[config.mk]
export PLATFORM = ihp-sg13g2
export DESIGN_NAME = ama_riscv_fetch_queue
export DESIGN_NICKNAME = d
export VERILOG_FILES = /design/src/rtl/ama_riscv_fetch_queue.sv
export SDC_FILE = /design/constraint.sdc
export NUM_CORES = 1
export LEC_CHECK = 0
export BUFFER_PORTS_ARGS = -buffer_cell sg13g2_buf_1
export CORE_MARGIN = 22
export CORE_UTILIZATION = 54
export CTS_CLUSTER_DIAMETER = 60
export CTS_CLUSTER_SIZE = 5
export DETAILED_ROUTE_END_ITERATION = 10
export GPL_ROUTABILITY_DRIVEN = 0
export PLACE_DENSITY = 0.85
export SLEW_MARGIN = 10
export SYNTH_ARGS = -nofsm -noshare
export SYNTH_HDL_FRONTEND = slang
export SYNTH_SLANG_ARGS = --single-unit
export TNS_END_PERCENT = 20
[constraint.sdc]
create_clock -name clk -period 1.5 [get_ports clk]
set_input_delay 0.3 -clock clk [delete_from_list [all_inputs] [get_ports clk]]
set_output_delay 0.3 -clock clk [all_outputs]
set_load 0.01 [all_outputs]
[src/rtl/ama_riscv_fetch_queue.sv]
// Fetch-to-decode instruction queue: DEPTH-entry circular FIFO of {pc, inst} pairs.
// Decode sees the head entry combinationally; an empty queue presents a NOP bubble.
module ama_riscv_fetch_queue #(
    parameter int          DEPTH = 4,
    parameter logic [31:0] NOP   = 32'h0000_0013,
    parameter int          CNT_W = 32
) (
    input  logic                       clk,
    input  logic                       rst,
    input  logic                       flush,
    input  logic                       if_valid,
    output logic                       if_ready,
    input  logic [31:0]                if_pc,
    input  logic [31:0]                if_inst,
    output logic                       id_valid,
    input  logic                       id_ready,
    output logic [31:0]                pc_id,
    output logic [31:0]                inst_id,
    output logic [$clog2(DEPTH+1)-1:0] occupancy,
    output logic [CNT_W-1:0]           bubble_cnt
);

    localparam int PTR_W = $clog2(DEPTH);
    localparam int OCC_W = $clog2(DEPTH+1);

    typedef struct packed {
        logic [31:0] pc;
        logic [31:0] inst;
    } entry_t;

    entry_t            mem_q [DEPTH];
    logic [PTR_W-1:0]  wr_ptr_q, wr_ptr_d;
    logic [PTR_W-1:0]  rd_ptr_q, rd_ptr_d;
    logic [OCC_W-1:0]  occ_q, occ_d;
    logic [CNT_W-1:0]  bubble_q, bubble_d;

    logic full, empty, push, pop, bubble;

    // Full/empty come only from registered occupancy, so a same-cycle pop
    // never frees a slot for a same-cycle push.
    assign full   = (occ_q == OCC_W'(DEPTH));
    assign empty  = (occ_q == '0);
    assign push   = if_valid && !full && !flush;
    assign pop    = !empty && id_ready && !flush;
    assign bubble = id_ready && empty && !flush;

    always_comb begin
        wr_ptr_d = wr_ptr_q;
        rd_ptr_d = rd_ptr_q;
        occ_d    = occ_q;
        bubble_d = bubble_q + CNT_W'(bubble);
        if (flush) begin
            wr_ptr_d = '0;
            rd_ptr_d = '0;
            occ_d    = '0;
        end else begin
            // DEPTH is a power of 2, so pointer overflow is the wrap.
            if (push) wr_ptr_d = wr_ptr_q + PTR_W'(1);
            if (pop)  rd_ptr_d = rd_ptr_q + PTR_W'(1);
            if (push && !pop)      occ_d = occ_q + OCC_W'(1);
            else if (pop && !push) occ_d = occ_q - OCC_W'(1);
        end
    end

    always_ff @(posedge clk) begin
        if (rst) begin
            wr_ptr_q <= '0;
            rd_ptr_q <= '0;
            occ_q    <= '0;
            bubble_q <= '0;
        end else begin
            wr_ptr_q <= wr_ptr_d;
            rd_ptr_q <= rd_ptr_d;
            occ_q    <= occ_d;
            bubble_q <= bubble_d;
        end
    end

    // Storage carries no reset; occupancy alone decides what is valid.
    always_ff @(posedge clk) begin
        if (push && !rst) mem_q[wr_ptr_q] <= '{pc: if_pc, inst: if_inst};
    end

    assign if_ready   = !full;
    assign id_valid   = !empty;
    assign pc_id      = empty ? 32'h0 : mem_q[rd_ptr_q].pc;
    assign inst_id    = empty ? NOP   : mem_q[rd_ptr_q].inst;
    assign occupancy  = occ_q;
    assign bubble_cnt = bubble_q;

endmodule
==> metrics, run 1 <==
layout cell share with drive strength beyond 1 16.4%; largest family of logic cells by synthesized area multiplexers; Clock transition at path regs 20 ps; Critical-path top delay cell dfrbpq_2; crit-path most repeated cell buf_16; DIE AREA 66,800 µm²; Peak VDD IR 13.7 mV; Starting DRT DRC Count 318; initial antenna violation count 0; CP Cell Sequence buf_16 -> buf_16 -> mux4_1 -> and2_2 -> buf_8; Synth Instances about 900; Synth-to-Final Area Change 33.5%; Worst Path Arrival 1290 ps; fmax between 0.6 and 0.7 GHz; Synth Cell Area 24,900 µm²; Synth top area share 58.6%; dpl ws -5.66 ps; crit path time final ~1600 ps; CTS tree built; Ports 170; Most Crowded Layer GR Metal2; core region area 45,300 µm²; Simple-Gate Fraction of Synth Area ~6.6%; cts hold-fix bufs 0; Worst Tran Pin Value 276 ps; Die X-Extent 259 µm; post-synthesis mux area share 28.5%; xor and xnor fraction of the mapped netlist area roughly 1.9%; tap cell count 0; Slowest Stage Delay on Critical Path 260 ps; power per cell area 742 nW/µm²; Die Y-Extent 259 µm; start point of the worst hold path if_inst[14]; Max FO, Critical Path 7; Metal3 global-route usage 14.4%; post-detail-place hpwl 32.9 mm; status finished, violations left; Worst Hold Class in2reg; max-cap violations 0; Root Driver buf_8; worst r2r src occupancy[0]$_SDFFE_PP0P_; Mapped Avg Cell Area 27.2 µm²; final setup violation count 62; gr ovfl total 0; first-pass GRT wire length 70.4 mm; wire length per cell just over 30 µm; DRT Pass-1 Iters 4; Setup CP Type reg2out; Post-layout nets ~1,600; cell taking the most area after synthesis dfrbpq_1; Final Skew 5.39 ps; ANT cells 0; Critical Path RT about 1200 ps; CTS Buf Count 77; Leak approximately 1100 nW; Slew headroom 89.0%; total global-route track usage a little under a tenth; max-fanout violation count 1; H-tree levels 4; number of global-route vias before repair 9,612; initial core utilization 54.8%; CTS max path bufs 3; PortBufs approximately 170; Post-Route WL 46.6 mm; fin. max-slew vios 0; routed via count 8,565; CTS Sinks about 300; Hold Slack 143 ps; Hold Violations, Final 0; Yosys cell types 34; Final WS setup -93.6 ps; drc violations 0; total power 24.6 mW; worst path buffer plus inverter count 3; vias per cell 5.65; synth top area cells dfrbpq_1 59%, mux2_1 19%, mux4_1 9.8%; post-synthesis sequential area ratio 58.6%; largest net degree at the start of global routing 17; Metal4 usage 0%; Clk Latency, worst-skew pair 390 ps; Period Utilization, post-route 106%; crit start category register; failing checks fanout limit, setup timing; post-synthesis register bit count 297; RSZ-0062 raised after global routing yes; CP delay by family, top buffers and inverters; row count 56; Metal2 Track Usage GR 23.2%; YS warnings 1; Compound-Gate Fraction of Synth Area less than 1%; antenna-violating nets left 0; CP Capture Type output pin
==> layout by cell type (no fill, tap or decap), types with 5 or more instances in the layout <==
cell / n
mux2_1: 256
buf_4: 16
mux4_1: 64
or3_1: 5
dfrbpq_1: 292
and2_1: 65
buf_16: 92
nor2b_1: 5
buf_2: 87
o21ai_1: 6
buf_8: 35
nand3_1: 15
xor2_1: 25
tiehi: 297
xnor2_1: 7
nor2_1: 37
nand4_1: 15
a21oi_1: 8
dfrbpq_2: 5
nand2_1: 10
buf_1: 141
==> flip-flops by register name (all words and copies together), names as in the netlist, named ones only <==
| name | flops |
|---|---|
| mem_q | 256 |
| occupancy | 3 |
| wr_ptr_q | 2 |
| rd_ptr_q | 2 |
| bubble_cnt | 32 |
==> worst paths after layout <==
kind                                 end  slack [ps]  cells past startpoint
hold / removal    mem_q[3][14]$_DFFE_PP_         140                      2
setup reg to reg  mem_q[0][12]$_DFFE_PP_          60                      7
hold reg to reg   mem_q[1][15]$_DFFE_PP_         310                      1
setup / recovery             inst_id[17]         -90                      5
==> cell usage after synthesis <==
cell type,instances
or3_1,5
buf_4,16
mux2_1,256
a22oi_1,2
nand2b_1,1
nor3_2,2
nor2_1,37
buf_8,19
inv_1,4
a21oi_1,8
or2_1,4
o21ai_1,6
dfrbpq_1,297
a21oi_2,1
and4_1,3
nor2b_2,1
nor3_1,1
buf_1,18
a21o_1,1
nand3_1,15
nand4_1,15
tiehi,1
nor2b_1,5
buf_2,11
xnor2_1,7
and2_1,68
nor4_2,1
inv_2,1
nor4_1,4
and3_1,2
or4_1,2
mux4_1,64
nand2_1,10
xor2_1,25
==> logic make-up (layout without fill, tap and decap cells) <==
| kind of cell | count (synthesis) | count (layout) |
|---|---|---|
| AOI/OAI and AO/OA | 18 | 18 |
| xor gates and xnor gates | 32 | 32 |
| buffers and inverters | 69 | 376 |
| DFF | 297 | 297 |
| muxes | 320 | 320 |
| other | 1 | 297 |
| and+or+nand+nor | 176 | 176 |
==> what timing repair did <==
item / in CTS / in global routing
gates resized for setup: 111 / 30
setup endpoints to repair: 65 / 191
setup buffers: 7 / 8
cloned: 0 / 0
pin swaps: 19 / 9
==> area by class of cell <==
class / count / area (µm²)
clock buffers: 82 / 3680
fillers: 1675 / 12100
inverters: 5 / 32.7
multi-input cells: 546 / 9390
flip-flops and latches: 297 / 14600
tie cells: 297 / 2160
repair buffers: 289 / 3370
==> report_power, final <==
group          switching [mW]  total (mW)  internal (mW)
registers               0.349        12.3           12.0
logic                   0.558        1.53          0.969
clock network            2.95        10.8           7.82
==> metal layers <==
metal	vias up	wire length [µm]	share of wire, %
Metal1	4531	-	-
Metal3	100	20200	43
Metal2	3932	25800	55
Metal4	2	603	1.3
Metal5	-	1	0.0021
==> stage by stage <==
stage	utilization, %	instance area (µm²)	setup TNS, ps	std cells
after global routing	73.2	33200	-9430	1516
after CTS	72.7	32900	-6390	1508
after global placement	63.2	28600	-0.953	1419
after detailed placement	63.2	28600	-7.16	1419
final	73.2	33200	-2740	1516
after floorplan	-	27000	0	1209
(Power assumes the default switching activity.)
==> run 2, diff against run 1 <==
--- a/config.mk
+++ b/config.mk
@@ -13,6 +13,7 @@
 export DETAILED_ROUTE_END_ITERATION = 10
 export GPL_ROUTABILITY_DRIVEN = 0
 export PLACE_DENSITY = 0.85
+export SETUP_SLACK_MARGIN = 0.5
 export SLEW_MARGIN = 10
 export SYNTH_ARGS = -nofsm -noshare
 export SYNTH_HDL_FRONTEND = slang
==> run 2 against run 1 <==
  * The flow still finishes with violations (fanout limit, setup timing)
  * Combinational power rose by 9%
  * Sequential cell count did not move
  * Die area did not move
  * Clock-buffer cell count rose by 1
  * Final cell count rose by 1.7%
  * Critical endpoint is now pc_id[30]
  * Largest cell class unchanged
==> metrics, run 2 (synthesis results as in run 1) <==
status finished, violations left; failing checks fanout limit, setup timing; total global-route track usage 9.93% (+0.78 points); wire length on Metal4 2.06 mm (+240%); initial antenna violation count 0 (unchanged); DIE AREA 66,800 µm² (unchanged); Post-Route WL 53.5 mm (+15%); Most flops, register mem_q; Clk Latency, worst-skew pair 390 ps (about the same); DRT Pass-1 Iters 4 (unchanged); Critical Path RT 1200 ps (about the same); dpl ws -20.0 ps (-14.3 ps); fin. max-slew vios 0 (unchanged); initial core utilization 54.8% (unchanged); core region area 45,300 µm² (unchanged); antenna-violating nets left 0 (unchanged); ANT cells 0 (unchanged); CTS Buf Count 77 (unchanged); number of global-route vias before repair 9,813 (+2.1%); Inst Count DP 1,425 (+0.42%); max-fanout violation count 1 (unchanged); CTS tree built; CTS Sinks 297 (unchanged); commonest cells after routing, fill and taps aside 297 x tiehi, 262 x dfrbpq_1, 255 x mux2_1; Placed Area 28,600 µm² (-0.22%); vias per cell 6.02 (+6.6%); wire length per cell 34.7 µm (+13%); Die X-Extent 259 µm (unchanged); Period Utilization, post-route 105% (-1.0 points); crit path time final 1580 ps (-15.4 ps); layout cell share with drive strength beyond 1 22.6% (+6.1 points); Final WS setup -78.1 ps (+15.4 ps); wire length on Metal2 30.6 mm (+19%); largest net degree at the start of global routing 17 (unchanged); row count 56 (unchanged); crit start category register; PortBufs 169 (unchanged); Max FO, Critical Path 8 (+1); total power 24.9 mW (+1.1%); Die Y-Extent 259 µm (unchanged); Hold Violations, Final 0 (unchanged); CTS max path bufs 3 (unchanged); Largest register FFs 256 (unchanged); H-tree levels 4 (unchanged); Starting DRT DRC Count 499 (+57%); Final Skew 10.5 ps (+5.11 ps); Synth-to-Final Area Change 42.2%; Leak 1040 nW (-4.1%); routed via count 9,285 (+8.4%); Worst Tran Pin Value 269 ps (-6.85 ps); Post-layout nets 1,605 (+1.5%); Slew headroom 89.3% (+0.27 points); CP Capture Type output pin; Clock transition at path regs 20 ps (about the same); drc violations 0 (unchanged); Worst Path Arrival 1280 ps (about the same); Ports 170 (unchanged); Peak VDD IR 12.2 mV (-11%); commonest non-fill, non-tap cell in the layout tiehi; first-pass GRT wire length 75.4 mm (+7.1%); post-detail-place hpwl 32.3 mm (-1.9%); final setup violation count 63 (+1.6%); design area 35,300 µm² (+6.5%); tap cell count 0 (unchanged); Setup CP Type reg2out; Root Driver buf_8; Fin Setup TNS -1800 ps (+944 ps); fin cells 1,542 (+1.7%); Metal3 routed WL 20.8 mm (+3.3%); fmax 0.634 GHz (+0.98%); Worst Hold Class in2reg; FILL cells 1,447 (-14%); power per cell area 705 nW/µm² (-5.1%); RSZ-0062 raised after global routing yes; max-cap violations 0 (unchanged); gr ovfl total 0 (unchanged)
==> run 2: worst max-delay path, cell delays in order (launching register included) <==
cell      delay (ps)
dfrbpq_2         230
buf_16           120
buf_8             80
mux4_1           270
and2_1           110
buf_2             90
==> run 2: what timing repair did <==
action,CTS,global route
hold buffers,0,0
gates resized for setup,257,124
pin swaps,34,66
setup endpoints to repair,392,396
hold endpoints to repair,0,0
setup buffers,23,9
==> run 2: report_power, final <==
| group | switching [mW] | internal, mW |
|---|---|---|
| Combinational | 0.632 | 1.04 |
| Clock | 3.05 | 7.79 |
| Sequential | 0.391 | 12.0 |
| Total | 4.07 | 20.8 |
==> run 2: path summary, 6_finish.rpt <==
| kind | from | to | slack [ps] | cells past startpoint |
|---|---|---|---|---|
| worst max-delay path | register | pc_id[30] | -80 | 5 |
| worst min-delay path | if_pc[25] | mem_q[1][57]$_DFFE_PP_ | 150 | 2 |
| worst max register to register | occupancy[1]$_SDFFE_PP0P_ | mem_q[1][16]$_DFFE_PP_ | 0 | 10 |
| worst min register to register | mem_q[3][7]$_DFFE_PP_ | mem_q[3][7]$_DFFE_PP_ | 310 | 1 |
==> run 2: routing by layer <==
metal,vias up,share of wire [%],global-route usage [%]
Metal1,4592,-,-
Metal2,4440,57,26.3
Metal3,253,39,14.3
Metal4,0,3.9,0.435
Metal5,-,0,0
==> run 2: layout make-up <==
class / instances / area, µm² / share of cell area (%)
Clock buffer: 83 / 3670 / 10.4
Clock inverter: 2 / 12.7 / 0.0360
Inverter: 5 / 29.0 / 0.0822
Multi-Input combinational cell: 546 / 9450 / 26.7
Sequential cell: 297 / 14600 / 41.4
Tie cell: 297 / 2160 / 6.10
Timing Repair Buffer: 312 / 5400 / 15.3
==> run 2: metrics by stage <==
step	hold slack [ps]	util, %
6_report	147	78.0
5_1_grt	108	78.0
4_1_cts	112	75.6
3_5_place_dp	309	63.0
3_3_place_gp	305	63.0
2_1_floorplan	299	-
==> run 3, diff against run 2 <==
==> constraint.sdc (replaced) <==
create_clock -name clk -period 1.5 [get_ports clk]
set_input_delay 0.15 -clock clk [delete_from_list [all_inputs] [get_ports clk]]
set_output_delay 0.15 -clock clk [all_outputs]
set_load 0.01 [all_outputs]
==> run 3 against run 2 <==
  * The run ends with fanout limit unresolved
  * Via count shrank 3.1%
  * Clock skew shrank 3.7 ps
  * Register-to-register slack better by 50 ps
  * Sequential cell count unchanged
  * Worst setup slack improved by 130 ps
  * Non-clock buffer count up 52
  * Global-route usage is 0.54 points lower
  * Die area unchanged
  * Largest cell class unchanged
==> metrics, run 3 (synthesis results as in run 1) <==
Die Y-Extent 259 µm (unchanged); Seq pwr share 49.7% (about the same); commonest cells after routing, fill and taps aside 297 x tiehi, 291 x dfrbpq_1, 256 x mux2_1; Max FO, Critical Path 5 (-3); ANT cells 0 (unchanged); Synth-to-Final Area Change 38.3%; Post-Route WL 48.2 mm (-9.8%); crit path time final 1450 ps (-125 ps); max-fanout violation count 1 (unchanged); Largest register FFs 256 (unchanged); Ports 170 (unchanged); Peak VDD IR 7.90 mV (-35%); Worst Hold Class in2reg; FILL cells 1,533 (+5.9%); initial core utilization 54.8% (unchanged); initial antenna violation count 0 (unchanged); Die X-Extent 259 µm (unchanged); Hold Violations, Final 0 (unchanged); Slowest Stage Delay on Critical Path 280 ps (about the same); CP Cell Sequence nand3_1 -> buf_1 -> nor4_2 -> nand4_1 -> xnor2_1 -> nor2b_1; Int Power 20.9 mW (+0.38%); Clk Latency, worst-skew pair 380 ps (about the same); CTS Sinks 297 (unchanged); Metal4 usage 0.0330% (-0.40 points); PortBufs 169 (unchanged); Most Crowded Layer GR Metal2; fin. max-slew vios 0 (unchanged); wire length per cell 30.1 µm (-13%); total global-route track usage 9.39% (-0.54 points); status finished, violations left; crit start category register; Leak 1050 nW (+0.90%); Inst Count DP 1,426 (+0.070%); Critical-path top delay cell nor4_2; Multi-input gate area 9400 µm² (-0.44%); core region area 45,300 µm² (unchanged); RSZ-0062 raised after global routing yes; power per cell area 723 nW/µm² (+2.6%); drc violations 0 (unchanged); clock power share 43.6% (about the same); max-cap violations 0 (unchanged); tap cell count 0 (unchanged); number of global-route vias before repair 9,755 (-0.59%); row count 56 (unchanged); post-detail-place hpwl 33.1 mm (+2.4%); Metal3 global-route usage 14.6% (+0.27 points); Final Skew 6.82 ps (-3.68 ps); fmax 0.688 GHz (+8.6%); fin cells 1,600 (+3.8%); Most flops, register mem_q; Setup CP Type reg2reg; Seq. cell area 14,600 µm² (-0.36%); Root Driver buf_8; Slew headroom 88.7% (-0.53 points); Starting DRT DRC Count 356 (-29%); Logic pwr share 6.8% (about the same); CTS max path bufs 3 (unchanged); CTS Buf Count 77 (unchanged); DIE AREA 66,800 µm² (unchanged); Post-layout nets 1,657 (+3.2%); routed via count 9,000 (-3.1%); final setup violation count 0 (-100%); Net Sw Frac 15.9% (-0.42 points); start point of the worst hold path if_pc[17]; commonest non-fill, non-tap cell in the layout tiehi; worst r2r src bubble_cnt[5]$_SDFF_PP0_; Net Switching 3.96 mW (-2.7%); DRT Pass-1 Iters 4 (unchanged); Period Utilization, post-route 96.8% (-8.4 points); antenna-violating nets left 0 (unchanged); gr ovfl total 0 (unchanged); CTS tree built; Worst setup startpoint bubble_cnt[5]$_SDFF_PP0_; failing checks fanout limit; H-tree levels 4 (unchanged); Metal2 Track Usage GR 23.9% (-2.4 points); Worst Tran Pin Value 282 ps (+13.2 ps); vias per cell 5.63 (-6.6%); Clock transition at path regs 20 ps (about the same); Worst Path Arrival 1700 ps (+420 ps); layout cell share with drive strength beyond 1 15.1% (-7.5 points); Critical Path RT 1750 ps (+550 ps); total power 24.9 mW (-0.12%); first-pass GRT wire length 72.4 mm (-4.0%); largest net degree at the start of global routing 17 (unchanged); CP Capture Type register
[run 3: power groups by stage]
stage          sequential (mW)  clock [mW]  combinational (mW)
6_report                  12.3        10.8                1.68
5_1_grt                   12.4        11.2                1.81
4_1_cts                   12.3        10.9                1.62
3_5_place_dp              12.4           0                1.40
3_3_place_gp              12.4           0                1.37
2_1_floorplan             12.3           0                1.12
[run 3: path summary, 6_finish.rpt]
path                                             endpoint  slack, ps  cells past startpoint
worst max-delay path            bubble_cnt[26]$_SDFF_PP0_         50                      6
worst min-delay path               mem_q[0][49]$_DFFE_PP_         20                      2
worst max register to register  bubble_cnt[26]$_SDFF_PP0_         50                      6
worst min register to register     mem_q[2][13]$_DFFE_PP_        310                      1
[run 3: final cells by class]
class                      count  share of cell area (%)
clock buffer                  89                    10.8
clock inverter                 2                  0.0369
inverter                       5                  0.0950
multi-input combinational    546                    27.4
sequential                   297                    42.4
tie                          297                    6.27
timing repair buffer         364                    13.1
[run 3: layer usage]
| layer | wire length, µm | up-vias |
|---|---|---|
| Metal3 | 20700 | 91 |
| Metal1 | - | 4704 |
| Metal4 | 451 | 2 |
| Metal5 | 14 | - |
| Metal2 | 27000 | 4203 |
[run 3: through the flow]
| stage | hold WS (ps) | setup WS, ps | util, % | area [µm²] | TNS [ps] |
|---|---|---|---|---|---|
| 2_1_floorplan | 279 | 341 | - | 27600 | 0 |
| 3_3_place_gp | 303 | 55.6 | 62.8 | 28500 | 0 |
| 3_5_place_dp | 310 | 26.0 | 62.8 | 28500 | 0 |
| 4_1_cts | 0.309 | 60.9 | 75.1 | 34000 | 0 |
| 5_1_grt | 4.52 | -31.7 | 75.9 | 34400 | -31.7 |
| 6_report | 19.4 | 47.3 | 75.9 | 34400 | 0 |
[run 3: repair_timing]
action	4_1_cts	5_1_grt
pin swaps	2	6
setup buffers	16	10
resized for setup	132	41
hold buffers	57	0
hold endpoints to repair	183	0
endpoints found under the setup margin	362	363
[run 3: critical path: cells and delay by family, from the launching register on]
family | cells | cell delay, ps
flops | 1 | 230
simple gates | 4 | 820
buf+inv | 1 | 140
xor+xnor | 1 | 120
